[src/rtl/cpu_ctrl_fsm_pkg.sv]
// Shared definitions for the risc_cpu instruction sequencer.
package cpu_pkg;

  localparam int unsigned INSTR_CYCLES = 8;

  localparam logic [2:0] OP_HLT = 3'd0;
  localparam logic [2:0] OP_SKZ = 3'd1;
  localparam logic [2:0] OP_ADD = 3'd2;
  localparam logic [2:0] OP_AND = 3'd3;
  localparam logic [2:0] OP_XOR = 3'd4;
  localparam logic [2:0] OP_LDA = 3'd5;
  localparam logic [2:0] OP_STO = 3'd6;
  localparam logic [2:0] OP_JMP = 3'd7;

  typedef enum logic [2:0] {
    S0 = 3'd0,
    S1 = 3'd1,
    S2 = 3'd2,
    S3 = 3'd3,
    S4 = 3'd4,
    S5 = 3'd5,
    S6 = 3'd6,
    S7 = 3'd7
  } state_t;

  typedef struct packed {
    logic fetch;
    logic alu_ena;
    logic rd;
    logic wr;
    logic load_ir;
    logic inc_pc;
    logic load_pc;
    logic load_acc;
    logic datactl_ena;
    logic halt;
  } strobes_t;

  // Opcodes whose execute phase reads an operand into the accumulator.
  function automatic logic is_acc_op(input logic [2:0] op);
    return (op == OP_ADD) || (op == OP_AND) || (op == OP_XOR) || (op == OP_LDA);
  endfunction

endpackage

[src/rtl/cpu_ctrl_fsm_if.sv]
// Sequencer-to-datapath signal bundle.
interface cpu_ctrl_fsm_if #(
  parameter int unsigned OPW = 3
);
  logic           ena;
  logic [OPW-1:0] opcode;
  logic           zero;
  logic           fetch;
  logic           alu_ena;
  logic           rd;
  logic           wr;
  logic           load_ir;
  logic           inc_pc;
  logic           load_pc;
  logic           load_acc;
  logic           datactl_ena;
  logic           halt;

  modport master (
    input  ena, opcode, zero,
    output fetch, alu_ena, rd, wr, load_ir, inc_pc, load_pc, load_acc,
           datactl_ena, halt
  );

  modport slave (
    output ena, opcode, zero,
    input  fetch, alu_ena, rd, wr, load_ir, inc_pc, load_pc, load_acc,
           datactl_ena, halt
  );
endinterface

[src/rtl/cpu_ctrl_fsm_decode.sv]
// Combinational strobe decode from the state being entered.
module cpu_ctrl_decode
  import cpu_pkg::*;
(
  input  state_t     i_state,
  input  logic [2:0] i_op,
  input  logic       i_skip,
  input  logic       i_frozen,
  output strobes_t   o_strb
);

  // Strobe table indexed by the state the FSM is about to occupy.
  always_comb begin
    o_strb       = '0;
    o_strb.fetch = (i_state == S0) || (i_state == S1) ||
                   (i_state == S2) || (i_state == S3);
    case (i_state)
      S0, S1: begin
        o_strb.rd      = 1'b1;
        o_strb.load_ir = 1'b1;
        o_strb.inc_pc  = 1'b1;
      end
      S3: begin
        // While parked on HLT only the halt level remains; alu_ena pulses once.
        o_strb.alu_ena = !i_frozen;
        o_strb.halt    = (i_op == OP_HLT);
      end
      S4: begin
        o_strb.rd          = is_acc_op(i_op);
        o_strb.datactl_ena = (i_op == OP_STO);
        o_strb.load_pc     = (i_op == OP_JMP);
      end
      S5: begin
        o_strb.rd          = is_acc_op(i_op);
        o_strb.load_acc    = is_acc_op(i_op);
        o_strb.datactl_ena = (i_op == OP_STO);
        o_strb.wr          = (i_op == OP_STO);
        o_strb.inc_pc      = (i_op == OP_SKZ) && i_skip;
      end
      S6: begin
        o_strb.datactl_ena = (i_op == OP_STO);
        o_strb.inc_pc      = (i_op == OP_SKZ) && i_skip;
      end
      default: ;
    endcase
  end

endmodule

[src/rtl/cpu_ctrl_fsm.sv]
// Eight-state fetch/execute sequencer for risc_cpu with registered strobes.
module cpu_ctrl_fsm
  import cpu_pkg::*;
#(
  parameter int unsigned OPW         = 3,
  parameter int unsigned HALT_STICKY = 1
) (
  input logic              sys_clk,
  input logic              rst_n,
  cpu_ctrl_fsm_if.master   bus
);

  state_t         r_state;
  logic [OPW-1:0] r_op;
  logic           r_skip;
  strobes_t       r_strb;

  state_t         w_next;
  logic [OPW-1:0] w_op_next;
  logic           w_skip_next;
  logic           w_freeze;
  logic           w_park;
  strobes_t       w_dec;

  // Next state, plus look-ahead opcode/skip so the registered strobes line up
  // with the state they belong to (decode sees the values the regs will hold).
  always_comb begin
    w_freeze = (r_state == S3) && (r_op == OP_HLT) && ((HALT_STICKY != 0) || bus.ena);
    w_park   = !bus.ena && !w_freeze;

    if (w_freeze)      w_next = S3;
    else if (!bus.ena) w_next = S0;
    else               w_next = state_t'(r_state + 3'd1);

    w_op_next = ((r_state == S2) && bus.ena) ? bus.opcode : r_op;

    if ((r_state == S4) && (w_next == S5) && (r_op == OP_SKZ))
      w_skip_next = bus.zero;
    else if ((w_next == S7) || (w_next == S0))
      w_skip_next = 1'b0;
    else
      w_skip_next = r_skip;
  end

  cpu_ctrl_decode u_decode (
    .i_state  (w_next),
    .i_op     (w_op_next),
    .i_skip   (w_skip_next),
    .i_frozen (w_freeze),
    .o_strb   (w_dec)
  );

  // State, opcode latch, skip flag and output strobe registers.
  always_ff @(posedge sys_clk or negedge rst_n) begin
    if (!rst_n) begin
      r_state <= S0;
      r_op    <= '0;
      r_skip  <= 1'b0;
      r_strb  <= '0;
    end else begin
      r_state <= w_next;
      r_op    <= w_op_next;
      r_skip  <= w_skip_next;
      r_strb  <= w_park ? '0 : w_dec;
    end
  end

  assign bus.fetch       = r_strb.fetch;
  assign bus.alu_ena     = r_strb.alu_ena;
  assign bus.rd          = r_strb.rd;
  assign bus.wr          = r_strb.wr;
  assign bus.load_ir     = r_strb.load_ir;
  assign bus.inc_pc      = r_strb.inc_pc;
  assign bus.load_pc     = r_strb.load_pc;
  assign bus.load_acc    = r_strb.load_acc;
  assign bus.datactl_ena = r_strb.datactl_ena;
  assign bus.halt        = r_strb.halt;

  a_rd_wr_excl : assert property (@(posedge sys_clk) disable iff (!rst_n)
    !(r_strb.rd && r_strb.wr));
  a_pc_excl : assert property (@(posedge sys_clk) disable iff (!rst_n)
    !(r_strb.load_pc && r_strb.inc_pc));

endmodule

[src/flat_wrapper.sv]
// flat-port wrapper written by rule: the top's interface ports become plain ports
module cpu_ctrl_fsm_flat import cpu_pkg::*;
#(
  parameter int unsigned OPW         = 3,
  parameter int unsigned HALT_STICKY = 1
)
  (sys_clk, rst_n, bus_ena, bus_opcode, bus_zero, bus_fetch, bus_alu_ena, bus_rd, bus_wr, bus_load_ir, bus_inc_pc, bus_load_pc, bus_load_acc, bus_datactl_ena, bus_halt);
  cpu_ctrl_fsm_if #(.OPW(OPW)) bus_i ();
  input logic sys_clk;
  input logic rst_n;
  input wire logic [$bits(bus_i.ena)-1:0] bus_ena;
  input wire logic [$bits(bus_i.opcode)-1:0] bus_opcode;
  input wire logic [$bits(bus_i.zero)-1:0] bus_zero;
  output wire logic [$bits(bus_i.fetch)-1:0] bus_fetch;
  output wire logic [$bits(bus_i.alu_ena)-1:0] bus_alu_ena;
  output wire logic [$bits(bus_i.rd)-1:0] bus_rd;
  output wire logic [$bits(bus_i.wr)-1:0] bus_wr;
  output wire logic [$bits(bus_i.load_ir)-1:0] bus_load_ir;
  output wire logic [$bits(bus_i.inc_pc)-1:0] bus_inc_pc;
  output wire logic [$bits(bus_i.load_pc)-1:0] bus_load_pc;
  output wire logic [$bits(bus_i.load_acc)-1:0] bus_load_acc;
  output wire logic [$bits(bus_i.datactl_ena)-1:0] bus_datactl_ena;
  output wire logic [$bits(bus_i.halt)-1:0] bus_halt;
  assign bus_i.ena = bus_ena;
  assign bus_i.opcode = bus_opcode;
  assign bus_i.zero = bus_zero;
  assign bus_fetch = bus_i.fetch;
  assign bus_alu_ena = bus_i.alu_ena;
  assign bus_rd = bus_i.rd;
  assign bus_wr = bus_i.wr;
  assign bus_load_ir = bus_i.load_ir;
  assign bus_inc_pc = bus_i.inc_pc;
  assign bus_load_pc = bus_i.load_pc;
  assign bus_load_acc = bus_i.load_acc;
  assign bus_datactl_ena = bus_i.datactl_ena;
  assign bus_halt = bus_i.halt;
  cpu_ctrl_fsm #(.OPW(OPW), .HALT_STICKY(HALT_STICKY)) u_core (.sys_clk(sys_clk), .rst_n(rst_n), .bus(bus_i));
endmodule
[config.mk]
export PLATFORM = ihp-sg13g2
export DESIGN_NAME = cpu_ctrl_fsm_flat
export DESIGN_NICKNAME = d
export VERILOG_FILES = /design/src/rtl/cpu_ctrl_fsm_pkg.sv /design/src/rtl/cpu_ctrl_fsm_if.sv /design/src/rtl/cpu_ctrl_fsm_decode.sv /design/src/rtl/cpu_ctrl_fsm.sv /design/src/flat_wrapper.sv
export SDC_FILE = /design/constraint.sdc
export NUM_CORES = 1
export LEC_CHECK = 0
export BUFFER_PORTS_ARGS = -buffer_cell sg13g2_buf_2
export CAP_MARGIN = 15
export CORE_AREA = 35 35 98 101
export DETAILED_ROUTE_END_ITERATION = 7
export DIE_AREA = 0 0 133 136
export PLACE_DENSITY_LB_ADDON = 0.12
export SLEW_MARGIN = 30
export SYNTH_ARGS = -nofsm -noshare
export SYNTH_HDL_FRONTEND = slang
export SYNTH_SLANG_ARGS = --single-unit
[constraint.sdc]
create_clock -name sys_clk -period 1.4 [get_ports sys_clk]
set_input_delay 0.28 -clock sys_clk [delete_from_list [all_inputs] [get_ports sys_clk]]
set_output_delay 0.28 -clock sys_clk [all_outputs]
set_load 0.01 [all_outputs]
==> metrics list, run 1 <==
- Routed vias/inst: roughly 5.7
* Largest stage delay on the critical path: between 200 and 250 ps
* Port Buffer Count: 16
- Clock-pin slew on the worst setup and hold paths: 60 ps
- After synthesis, the netlist uses 23 different library cells.
* Routability-driven placement congestion ratio: roughly 0.47
- The share of the Yosys chip area taken by registers is 0.5591.
- The number of max-fanout violations in the final report is 0.
- After floorplanning, the core was divided into 16 placement rows.
- Number of DRC markers in iteration 0: 4
* Fraction of layout instances using a drive strength above 1: 0.2816
* Static Leak: roughly 140 nW
- Actual slew at the worst max-slew pin: approximately 220 ps
- The cell sitting at the root of the clock tree is a sg13g2_buf_2.
* Antenna violations before repair: 0
- Floorplan die width: about 130 um
* Via count of the first global-routing pass: roughly 630
- Detailed-route DRC error count: 0
* Insertion delay to the later sink of the worst-skew pair: ~190 ps
* Number of iterations in the first detailed-routing pass: 4
- Number of synthesized register bits: 17
- Data on the critical path arrives at its endpoint at about 1100 ps.
* Die Outline Area: roughly 18000 um2
- Hold violation count in the final report: 0
- Buffer levels on the longest clock path: 2
- Worst path bufs/invs: 0
- Commonest cells in the netlist: 17 x sg13g2_dfrbpq_1, 7 x sg13g2_nand2_1, 5 x sg13g2_inv_1, 5 x sg13g2_nor2_1, 5 x sg13g2_o21ai_1
- Maximum number of pins on one net before global-route repair: 9
- Final ANT Viol Nets: 0
- For this run, the number of Yosys warnings is 1.
- Area delta synth->final: 12.30%
- Setup repair after global routing left no endpoint under its margin.
* Layout Nets: 109
- Data on the critical path is required at its endpoint by about 1500 ps.
- Measured against its own limit, the worst slew margin works out to 0.9130.
- After clock tree synthesis, the flow added hold-fix buffers numbering 0.
- Summed over all nets, the half-perimeter wirelength after detailed placement is approximately 2100 um.
- Slowest CP cell: sg13g2_dfrbpq_1
* Final WL: ~2700 um
* Worst Setup Start Kind: register
- Synthesis produced a netlist whose cell count is 77.
- TritonCTS created 5 clock buffers.
* Status: complete, no violations
* Worst setup skew after layout: around 5.3 ps
* Biggest area contributors in the synthesized netlist: sg13g2_dfrbpq_1 56%, sg13g2_mux2_2 5.4%, sg13g2_xnor2_1 3.9%
* Total setup buffers inserted after CTS: 0
- Hold WC Path Type: input port to register
- Global-route wire length before repair: around 4200 um
- TritonCTS built the clock tree.
* Final critical-path required period: approximately 1000 ps
- Tapcells inserted: 0
- Fraction of post-synthesis cell area in the top cell type by area: 0.5591
* TritonCTS sink count: 17
- Post-CTS repair changed the size of 0 cells.
* Total power per unit cell area: around 770 nW/um2
* Top delay family on crit path: simple AND/OR/NAND/NOR gates
* Cell area after technology mapping: roughly 1500 um2
- Critical path endpoint category: register
- Most frequently used flop master after synthesis: sg13g2_dfrbpq_1
* Largest voltage drop on the vdd net: approximately 5.9 mV
- Routed WL per cell: ~27 um
- The number of max-slew violations in the final report came to 0.
- Dominant cell by count in the synthesized netlist: sg13g2_dfrbpq_1
- Post-synthesis area per instance: roughly 19 um2
- The clock tree synthesis step divided the H-tree into 2 levels.
* Total congestion overflow: 0
* GRT Total Usage: 0.02192
- CP max FO: 7
- DIE HEIGHT: 136 um
- Across the run, the number of max-cap violations was 0.
- Setup violations remaining at the end of the flow were counted as 0.
* Initial core utilization: 0.3917
* Cell-by-cell listing of the critical path: nand2b_2 -> nor2_2 -> mux2_2 -> nor3_1
* Final worst path period share: 0.7453
* Total negative slack for setup checks: 0 ps
* Cell type contributing the most total cell area after synthesis: sg13g2_dfrbpq_1
* Kind of critical path: register to register
- The region available for standard cell placement spans around 3800 um2.
- The repair_antennas step left the layout with diodes totalling 0.
- Worst hold-check slack: 272.2 ps
- Max Freq: between 900 and 1000 MHz
- Via total after detailed routing: 587
- Number of nets in the synthesized netlist: 84
* Number of top-level design ports: 17
## through the flow
step	util	area, um2	instances	power (mW)	setup WS (ps)
5_1_grt	0.4399	1673	103	1.347	274.3
3_3_place_gp	0.4237	1611	95	1.112	288.1
6_report	0.4399	1673	103	1.285	356.6
2_1_floorplan	-	1490	77	1.036	465.8
3_5_place_dp	0.4237	1611	95	1.115	306.6
4_1_cts	0.4399	1673	103	1.296	352.0
## cells in the final DEF, fill, tap and decap left out, drive strengths merged
master | synthesis | final
a21oi | 4 | 4
a221oi | 1 | 1
buf | 1 | 24
dfrbpq | 17 | 17
inv | 5 | 8
mux2 | 5 | 5
nand2 | 7 | 7
nand2b | 5 | 5
nand3 | 3 | 3
nand3b | 1 | 1
nand4 | 1 | 1
nor2 | 6 | 6
nor2b | 3 | 3
nor3 | 4 | 4
nor4 | 2 | 2
o21ai | 5 | 5
or2 | 1 | 1
or3 | 1 | 1
or4 | 1 | 1
xnor2 | 4 | 4
## logic make-up after synthesis
group | count (synthesis) | synth area share
simple gates | 35 | 0.2229
flops | 17 | 0.5591
compound gates | 10 | 0.06456
buf+inv | 6 | 0.04872
mux | 5 | 0.06577
xor+xnor | 4 | 0.03898
## worst min-delay path, delay by kind of cell
kind                   cells  cell delay [ps]
AOI/OAI and AO/OA          1               40
buffers and inverters      1               70
and+or+nand+nor            1               30
## flip-flops by register name (all words and copies together) (netlist names)
name	flops
u_core.r_op	3
u_core.r_state	3
u_core.bus.alu_ena	1
u_core.bus.datactl_ena	1
u_core.bus.fetch	1
u_core.bus.halt	1
u_core.bus.inc_pc	1
u_core.bus.load_acc	1
u_core.bus.load_ir	1
u_core.bus.load_pc	1
u_core.bus.rd	1
u_core.bus.wr	1
u_core.r_skip	1
## power breakdown
part	total (mW)	internal, mW	switching (mW)
Sequential	0.842	0.782	0.0594
Clock	0.185	0.0772	0.108
Combinational	0.258	0.139	0.119
Total	1.29	0.999	0.286
## layout make-up
cell class	count	area, um2
clock buffer	5	45.36
timing repair buffer	19	166.9
sequential	17	832.8
multi-input combinational	54	584.2
fill	239	2130
inverter	5	27.22
clock inverter	3	16.33
## worst paths after layout
| path | start | endpoint | slack (ps) | cells past startpoint |
|---|---|---|---|---|
| worst max-delay path | u_core.r_state[0] | u_core.bus.datactl_ena | 360 | 4 |
| min in group asynchronous | rst_n | u_core.r_op[2] | 280 | 1 |
| worst max register to register | u_core.r_state[0] | u_core.bus.datactl_ena | 360 | 4 |
| worst min-delay path | bus_opcode[0] | u_core.r_op[0] | 270 | 3 |
| max in group asynchronous | rst_n | u_core.bus.wr | 850 | 2 |
| worst min register to register | u_core.r_op[0] | u_core.bus.load_pc | 320 | 2 |
## routing by layer
layer / up-vias / wire length (um) / GRT usage
Metal1: 329 / - / -
Metal2: 256 / 1353 / 0.04817
Metal3: 2 / 1359 / 0.04026
Metal4: 0 / 21 / 0
Metal5: - / 0 / 0
(Power assumes the default switching activity.)
==> inputs of run 2 (changes only) <==
==> constraint.sdc (replaced) <==
create_clock -name sys_clk -period 1.03 [get_ports sys_clk]
set_input_delay 0.206 -clock sys_clk [delete_from_list [all_inputs] [get_ports sys_clk]]
set_output_delay 0.206 -clock sys_clk [all_outputs]
set_load 0.01 [all_outputs]
==> run 2 against run 1 <==
Compared with the run above:
- sequential share of layout area is 1.4 points lower
- hold slack lost 86 ps
- first-iteration DRC count increased to 3.3 times the previous value
- clock-buffer cell count unchanged
- sequential cell count unchanged
- core utilization grew 1.3 points
- global-route usage about the same
- critical endpoint is now u_core.r_skip
- largest power group unchanged
==> metrics list, run 2 (synthesized netlist as in run 1, its figures left out) <==
- The number of buffer and inverter instances along the worst setup path is 0 (unchanged).
* Final Power: 1.771 mW (+38%)
- The area of the core region was 3803 um2 (unchanged).
- On the critical path the largest part of the delay comes from simple AND/OR/NAND/NOR gates.
* Area taken by multi-input logic gates: 587.9 um2 (+0.62%)
- The number of buffers inserted during clock tree synthesis is 5 (unchanged).
- The starting DRC count in detailed routing came to 13 (+9).
- Cell-internal power: 1.377 mW (+38%)
- The number of vias in the routed layout is 611 (+4.1%).
- Via count of the first global-routing pass: 692 (+9.5%)
- The register clock-pin slew on the reported worst setup and hold paths came to 60 ps (about the same).
- Detailed-route DRC error count: 0 (unchanged)
* Share of total power in sequential cells: 0.634 (-0.021)
- The number of input and output port buffers inserted came to 16 (unchanged).
- The row count came to 16 (unchanged).
* Buffer levels on the longest clock path: 2 (unchanged)
- The number of buffers inserted by hold repair at cts was 0 (unchanged).
- The number of tap cells added at floorplan was 0 (unchanged).
- The arrival time at the worst endpoint came to 1030 ps (-70 ps).
* Area delta synth->final: 15.71%
- The clock tree skew after final layout was 6.020 ps (+0.7627 ps).
- The clock sink count was 17 (unchanged).
- The H-tree level count was 2 (unchanged).
* Switching share of power: 0.2221 (-0.0005680)
- The starting density of the core was 0.3917 (unchanged).
- Pins over their fanout limit: 0 (unchanged)
- Floorplan die width: 133 um (unchanged)
- Total power per unit cell area: 1027 nW/um2 (+34%)
- Final-layout fill cell count: 238 (-0.42%)
- The area enclosed by the die boundary was 18090 um2 (unchanged).
* Worst Setup Start Kind: register
- In this run the critical register-to-register path is launched from u_core.r_state[0].
- The placed instance count was 101 (+6.3%).
- The wire length per cell came to 24.13 um (-9.1%).
- The largest registers in the layout are u_core.r_op (3), u_core.r_state (3).
- Finished Core Util: 0.4532 (+0.01336)
* Required time reported for the critical path endpoint: 1100 ps (-360 ps)
* Final ANT Viol Nets: 0 (unchanged)
* Diode count: 0 (unchanged)
- The slowest stage of the critical path belongs to the cell sg13g2_dfrbpq_1.
- The post-detailed-route via-to-cell ratio is 5.606 (-1.6%).
- The insertion delay of the later-clocked pin in the worst-skew pair was 190 ps (about the same).
- The number of endpoints failing setup at the final stage came to 0 (unchanged).
- The max-capacitance violation count is 0 (unchanged).
- Clock network power share: 0.141 (-0.003)
- Commonest non-fill, non-tap cell in the layout: sg13g2_buf_2
* Maximum number of pins on one net before global-route repair: 9 (unchanged)
- The wire length of the first global-routing pass is 4089 um (-2.1%).
- The number of gates resized after CTS came to 0 (unchanged).
- Kind of critical path: register to register
* RSZ-0062 raised after global routing: no
* Net load switching power: 393.4 uW (+37%)
- Static Leak: 135.3 nW (-1.7%)
- The worst setup path is captured at a register.
* Post-route insts no fill: 109 (+5.8%)
- Combinational power share: 0.225 (+0.024)
- The post-route minimum period came to 960.1 ps (-83.35 ps).
- Status: complete, no violations
- TritonCTS built the clock tree.
- The number of I/O pins came to 17 (unchanged).
* Final worst path period share: 0.9321 (+0.1868)
* Flip-flop and latch area: 834.6 um2 (+0.22%)
* Max-slew violation total from the final report: 0 (unchanged)
- The maximum ir drop on the vdd rail came to 4.125 mV (-30%).
- Most used cells in the layout excluding fill and tap cells: 22 x sg13g2_buf_2, 16 x sg13g2_dfrbpq_1, 8 x sg13g2_inv_1, 8 x sg13g2_buf_1, 6 x sg13g2_nand2_1
- The root buffer cell chosen for the clock tree is sg13g2_buf_2.
* Routability-driven placement congestion ratio: 0.4731 (about the same)
- The share of final-layout standard cells stronger than drive strength 1 came to 0.2936 (+0.01202).
- Hold WC Path Type: input port to register
- Antenna violations before repair: 0 (unchanged)
* Launch instance of the worst min-delay path: bus_opcode[0]
- GRT Total Usage: 0.02142 (-0.0004981)
- Estimated wirelength of the detail-placed design: 2113 um (-1.3%)
- Max-slew headroom: 0.9050 (-0.007984)
- The worst stage delay on the critical path was 220 ps (-20 ps).
* Total setup buffers inserted after CTS: 0 (unchanged)
- Total negative slack for setup checks: 0 ps (unchanged)
- Layout Nets: 115 (+5.5%)
* Max Freq: 1042 MHz (+8.7%)
- Hold violation count in the final report: 0 (unchanged)
- DIE HEIGHT: 136 um (unchanged)
- The total global routing overflow was 0 (unchanged).
- The signal on the critical path passes through nand2b_2 -> or2_1 -> or4_1 -> mux2_1.
- The overall routed net length is 2630 um (-3.8%).
* Critical path launch point: u_core.r_state[0]
- Actual slew at the worst max-slew pin: 238.2 ps (+20.02 ps)
- The length of the first detailed-routing pass in iterations was 3 (-1).
* Register-to-register path setup slack: 70 ps (-290 ps)
- CP max FO: 5 (-2)
[run 2: cell types whose count changed in the layout (fill, tap and decap cells not counted)]
cell / before / now
sg13g2_dfrbpq_1: 17 / 16
sg13g2_buf_2: 21 / 22
sg13g2_dfrbpq_2: 0 / 1
sg13g2_nand2_1: 7 / 6
sg13g2_nand2_2: 0 / 1
sg13g2_buf_1: 3 / 8
[run 2: path summary, 6_finish.rpt]
check	depth (start not counted)	to
min in group asynchronous	1	u_core.bus.alu_ena
worst min-delay path	3	u_core.r_op[0]
worst max-delay path	4	u_core.r_skip
worst min register to register	2	u_core.bus.load_pc
worst max register to register	4	u_core.r_skip
max in group asynchronous	2	u_core.r_op[0]
[run 2: power groups by stage]
stage	clock [mW]	sequential, mW	combinational, mW
global route	0.287	1.13	0.439
global placement	0	1.13	0.402
floorplan	0	1.15	0.257
finish	0.250	1.12	0.399
CTS	0.259	1.12	0.403
detailed placement	0	1.13	0.398
[run 2: tightest hold or removal path, cell delays in order]
cell and delay, ps:
sg13g2_buf_2 70, sg13g2_nand2_1 40, sg13g2_o21ai_1 40
[run 2: per-layer routing]
metal | up-vias | track usage | routed length, um
Metal1 | 339 | - | -
Metal2 | 270 | 0.04412 | 1245
Metal3 | 2 | 0.04163 | 1369
Metal4 | 0 | 0 | 15
Metal5 | - | 0 | 0
[run 2: area by class of cell]
cell class | count | share of cell area
Sequential cell | 17 | 0.4842
Timing Repair Buffer | 25 | 0.1232
Clock inverter | 3 | 0.009474
Clock buffer | 5 | 0.02632
Multi-Input combinational cell | 54 | 0.3411
Inverter | 5 | 0.01579
[run 2: metrics by stage]
step | hold slack [ps] | worst slack [ps] | instance area, um2
2_1_floorplan | 275.0 | 95.85 | 1490
4_1_cts | 179.4 | 48.61 | 1718
6_report | 186.3 | 69.92 | 1724
3_5_place_dp | 307.8 | 64.29 | 1657
3_3_place_gp | 312.9 | 73.66 | 1657
5_1_grt | 167.9 | 7.079 | 1724
==> inputs of run 3 (changes only) <==
--- a/config.mk
+++ b/config.mk
@@ -8,6 +8,7 @@
 export BUFFER_PORTS_ARGS = -buffer_cell sg13g2_buf_2
 export CAP_MARGIN = 15
 export CORE_AREA = 35 35 98 101
+export CTS_BUF_LIST = sg13g2_buf_8
 export DETAILED_ROUTE_END_ITERATION = 7
 export DIE_AREA = 0 0 133 136
 export PLACE_DENSITY_LB_ADDON = 0.12
==> run 3 against run 2 <==
Compared with the run above:
- core utilization increased by 1.9 points
- clock skew decreased by 3.9 ps
- via count increased by 0.65%
- setup slack improved by 12 ps
- clock power increased by 120%
- sequential cell count unchanged
- combinational power decreased by 1%
- die area unchanged
- routed wire length decreased by 0.91%
- total power increased by 17%
- critical path type unchanged
- highest routed layer unchanged
==> metrics list, run 3 (synthesized netlist as in run 1, its figures left out) <==
- Pins over their fanout limit: 0 (unchanged)
* Critical path endpoint category: register
* Worst hold-check slack: 238.0 ps (+51.71 ps)
- The total global routing overflow came to 0 (unchanged).
- Die Outline Area: 18090 um2 (unchanged)
- The worst-case setup slack after placement was 64.29 ps (unchanged).
- The count of unresolved DRC violations after routing was 0 (unchanged).
* Buffer levels on the longest clock path: 2 (unchanged)
- The number of buffers inserted during clock tree synthesis is 5 (unchanged).
- CP max FO: 5 (unchanged)
- The number of max-slew violations in the final report is 0 (unchanged).
- The Metal4 wire length is 15 um (unchanged).
- The max-capacitance violation count was 0 (unchanged).
- Floorplan die width: 133 um (unchanged)
* Routed vias/inst: 5.642 (+0.65%)
- Most used cells in the layout excluding fill and tap cells: 17 x sg13g2_buf_2, 16 x sg13g2_dfrbpq_1, 8 x sg13g2_inv_1, 8 x sg13g2_buf_1, 6 x sg13g2_nand2_1
- The number of tap cells added at floorplan came to 0 (unchanged).
* Final worst path period share: 0.9207 (-0.01140)
- The tightest min-delay check is of the input port to register type.
* Worst setup skew after layout: 2.141 ps (-3.879 ps)
- The worst setup path is launched from a register.
- The number of global-route vias before repair is 685 (-1.0%).
- The overall global routing resource usage came to 0.02219 (+0.0007749).
- Initial core utilization: 0.3917 (unchanged)
- The number of antenna diodes is 0 (unchanged).
* Routability-driven placement congestion ratio: 0.4731 (unchanged)
- The number of antenna violations at the first check in global routing was 0 (unchanged).
- Static Leak: 133.9 nW (-1.0%)
- Actual slew at the worst max-slew pin: 236.4 ps (-1.791 ps)
- The number of gates resized after CTS was 0 (unchanged).
* Port Buffer Count: 16 (unchanged)
* Total number of placement rows: 16 (unchanged)
* Wire length on Metal2: 1195 um (-4.0%)
* Total negative slack for setup checks: 0 ps (unchanged)
* Kind of critical path: register to register
- The final layout net count is 115 (unchanged).
* Number of DRC markers in iteration 0: 12 (-1)
- Total power per unit cell area: 1156 nW/um2 (+13%)
- Estimated wirelength of the detail-placed design: 2113 um (unchanged)
* TritonCTS sink count: 17 (unchanged)
- The final setup slack of the worst path is 81.66 ps (+11.74 ps).
* Critical path data arrival time: 970 ps (-60 ps)
- Fraction of layout instances using a drive strength above 1: 0.2936 (unchanged)
- The worst reg-to-reg setup slack came to 80 ps (about the same).
- The register clock-pin slew on the reported worst setup and hold paths is 30 ps (-30 ps).
- Max Freq: 1054 MHz (+1.2%)
- Biggest registers after layout: u_core.r_op (3), u_core.r_state (3)
- The length of the first detailed-routing pass in iterations was 4 (+1).
* Final critical-path required period: 948.3 ps (-11.74 ps)
* Routed WL per cell: 23.91 um (-0.91%)
- Commonest non-fill, non-tap cell in the layout: sg13g2_buf_2
- The number of hold violations in the final report was 0 (unchanged).
* Clock tree from TritonCTS: built
- Largest voltage drop on the vdd net: 4.284 mV (+3.8%)
- The highest metal layer carrying signal wires in the routed design is Metal4.
- The area of the core region came to 3803 um2 (unchanged).
- The pin count of the biggest net entering global routing came to 9 (unchanged).
- Clock root buffer: sg13g2_buf_8
- The max-slew headroom at the worst pin came to 0.9057 (about the same).
* Number of H-tree levels: 2 (unchanged)
- The insertion delay of the later-clocked pin in the worst-skew pair was 140 ps (-50 ps).
* Finished Core Util: 0.4723 (+0.01908)
- Final WL: 2606 um (-0.91%)
- Final ANT Viol Nets: 0 (unchanged)
* Global-route wire length before repair: 4089 um (unchanged)
- The run finished with clean final reports.
- The number of vias in the routed layout was 615 (+0.65%).
* Required time reported for the critical path endpoint: 1050 ps (-50 ps)
- The number of endpoints failing setup at the final stage was 0 (unchanged).
- The wire length on Metal3 was 1396 um (+2.0%).
- Number of hold buffers added after CTS: 0 (unchanged)
- RSZ-0062 raised after global routing: no
- DIE HEIGHT: 136 um (unchanged)
* Number of top-level design ports: 17 (unchanged)
- Area delta synth->final: 20.58%
* Total setup buffers inserted after CTS: 0 (unchanged)
-- run 3: power by group --
| part | switching, mW | internal (mW) |
|---|---|---|
| logic | 0.187 | 0.207 |
| registers | 0.0568 | 1.07 |
| clock network | 0.188 | 0.365 |
| total | 0.432 | 1.64 |
-- run 3: routing by layer --
layer	track usage	vias up
Metal1	-	341
Metal2	0.04716	272
Metal3	0.04202	2
Metal4	0	0
Metal5	0	-
-- run 3: final timing paths --
check	cells after the start	from	endpoint
worst max register to register	4	u_core.r_state[0]	u_core.r_skip
worst min register to register	2	u_core.r_op[0]	u_core.bus.load_pc
worst max-delay path	4	u_core.r_state[0]	u_core.r_skip
min in group asynchronous	1	rst_n	u_core.bus.alu_ena
worst min-delay path	3	bus_opcode[0]	u_core.r_op[0]
max in group asynchronous	2	rst_n	u_core.r_state[0]
-- run 3: through the flow --
step	std cells	power, mW	cell area (um2)
2_1_floorplan	77	1.408	1490
3_3_place_gp	101	1.536	1657
3_5_place_dp	101	1.530	1657
4_1_cts	109	2.091	1791
5_1_grt	109	2.171	1796
6_report	109	2.077	1796
-- run 3: area by class of cell --
class                           count  area (um2)
Inverter                            5       27.22
Sequential cell                    17       834.6
Clock inverter                      3       16.33
Multi-Input combinational cell     54       587.9
Clock buffer                        5       117.9
Fill cell                         229        2007
Timing Repair Buffer               25       212.3
-- run 3: critical path, cell delays in order (launching register included) --
cell and delay, ps:
sg13g2_dfrbpq_1 210, sg13g2_nand2b_2 150, sg13g2_or2_1 150, sg13g2_or4_1 180, sg13g2_mux2_1 140
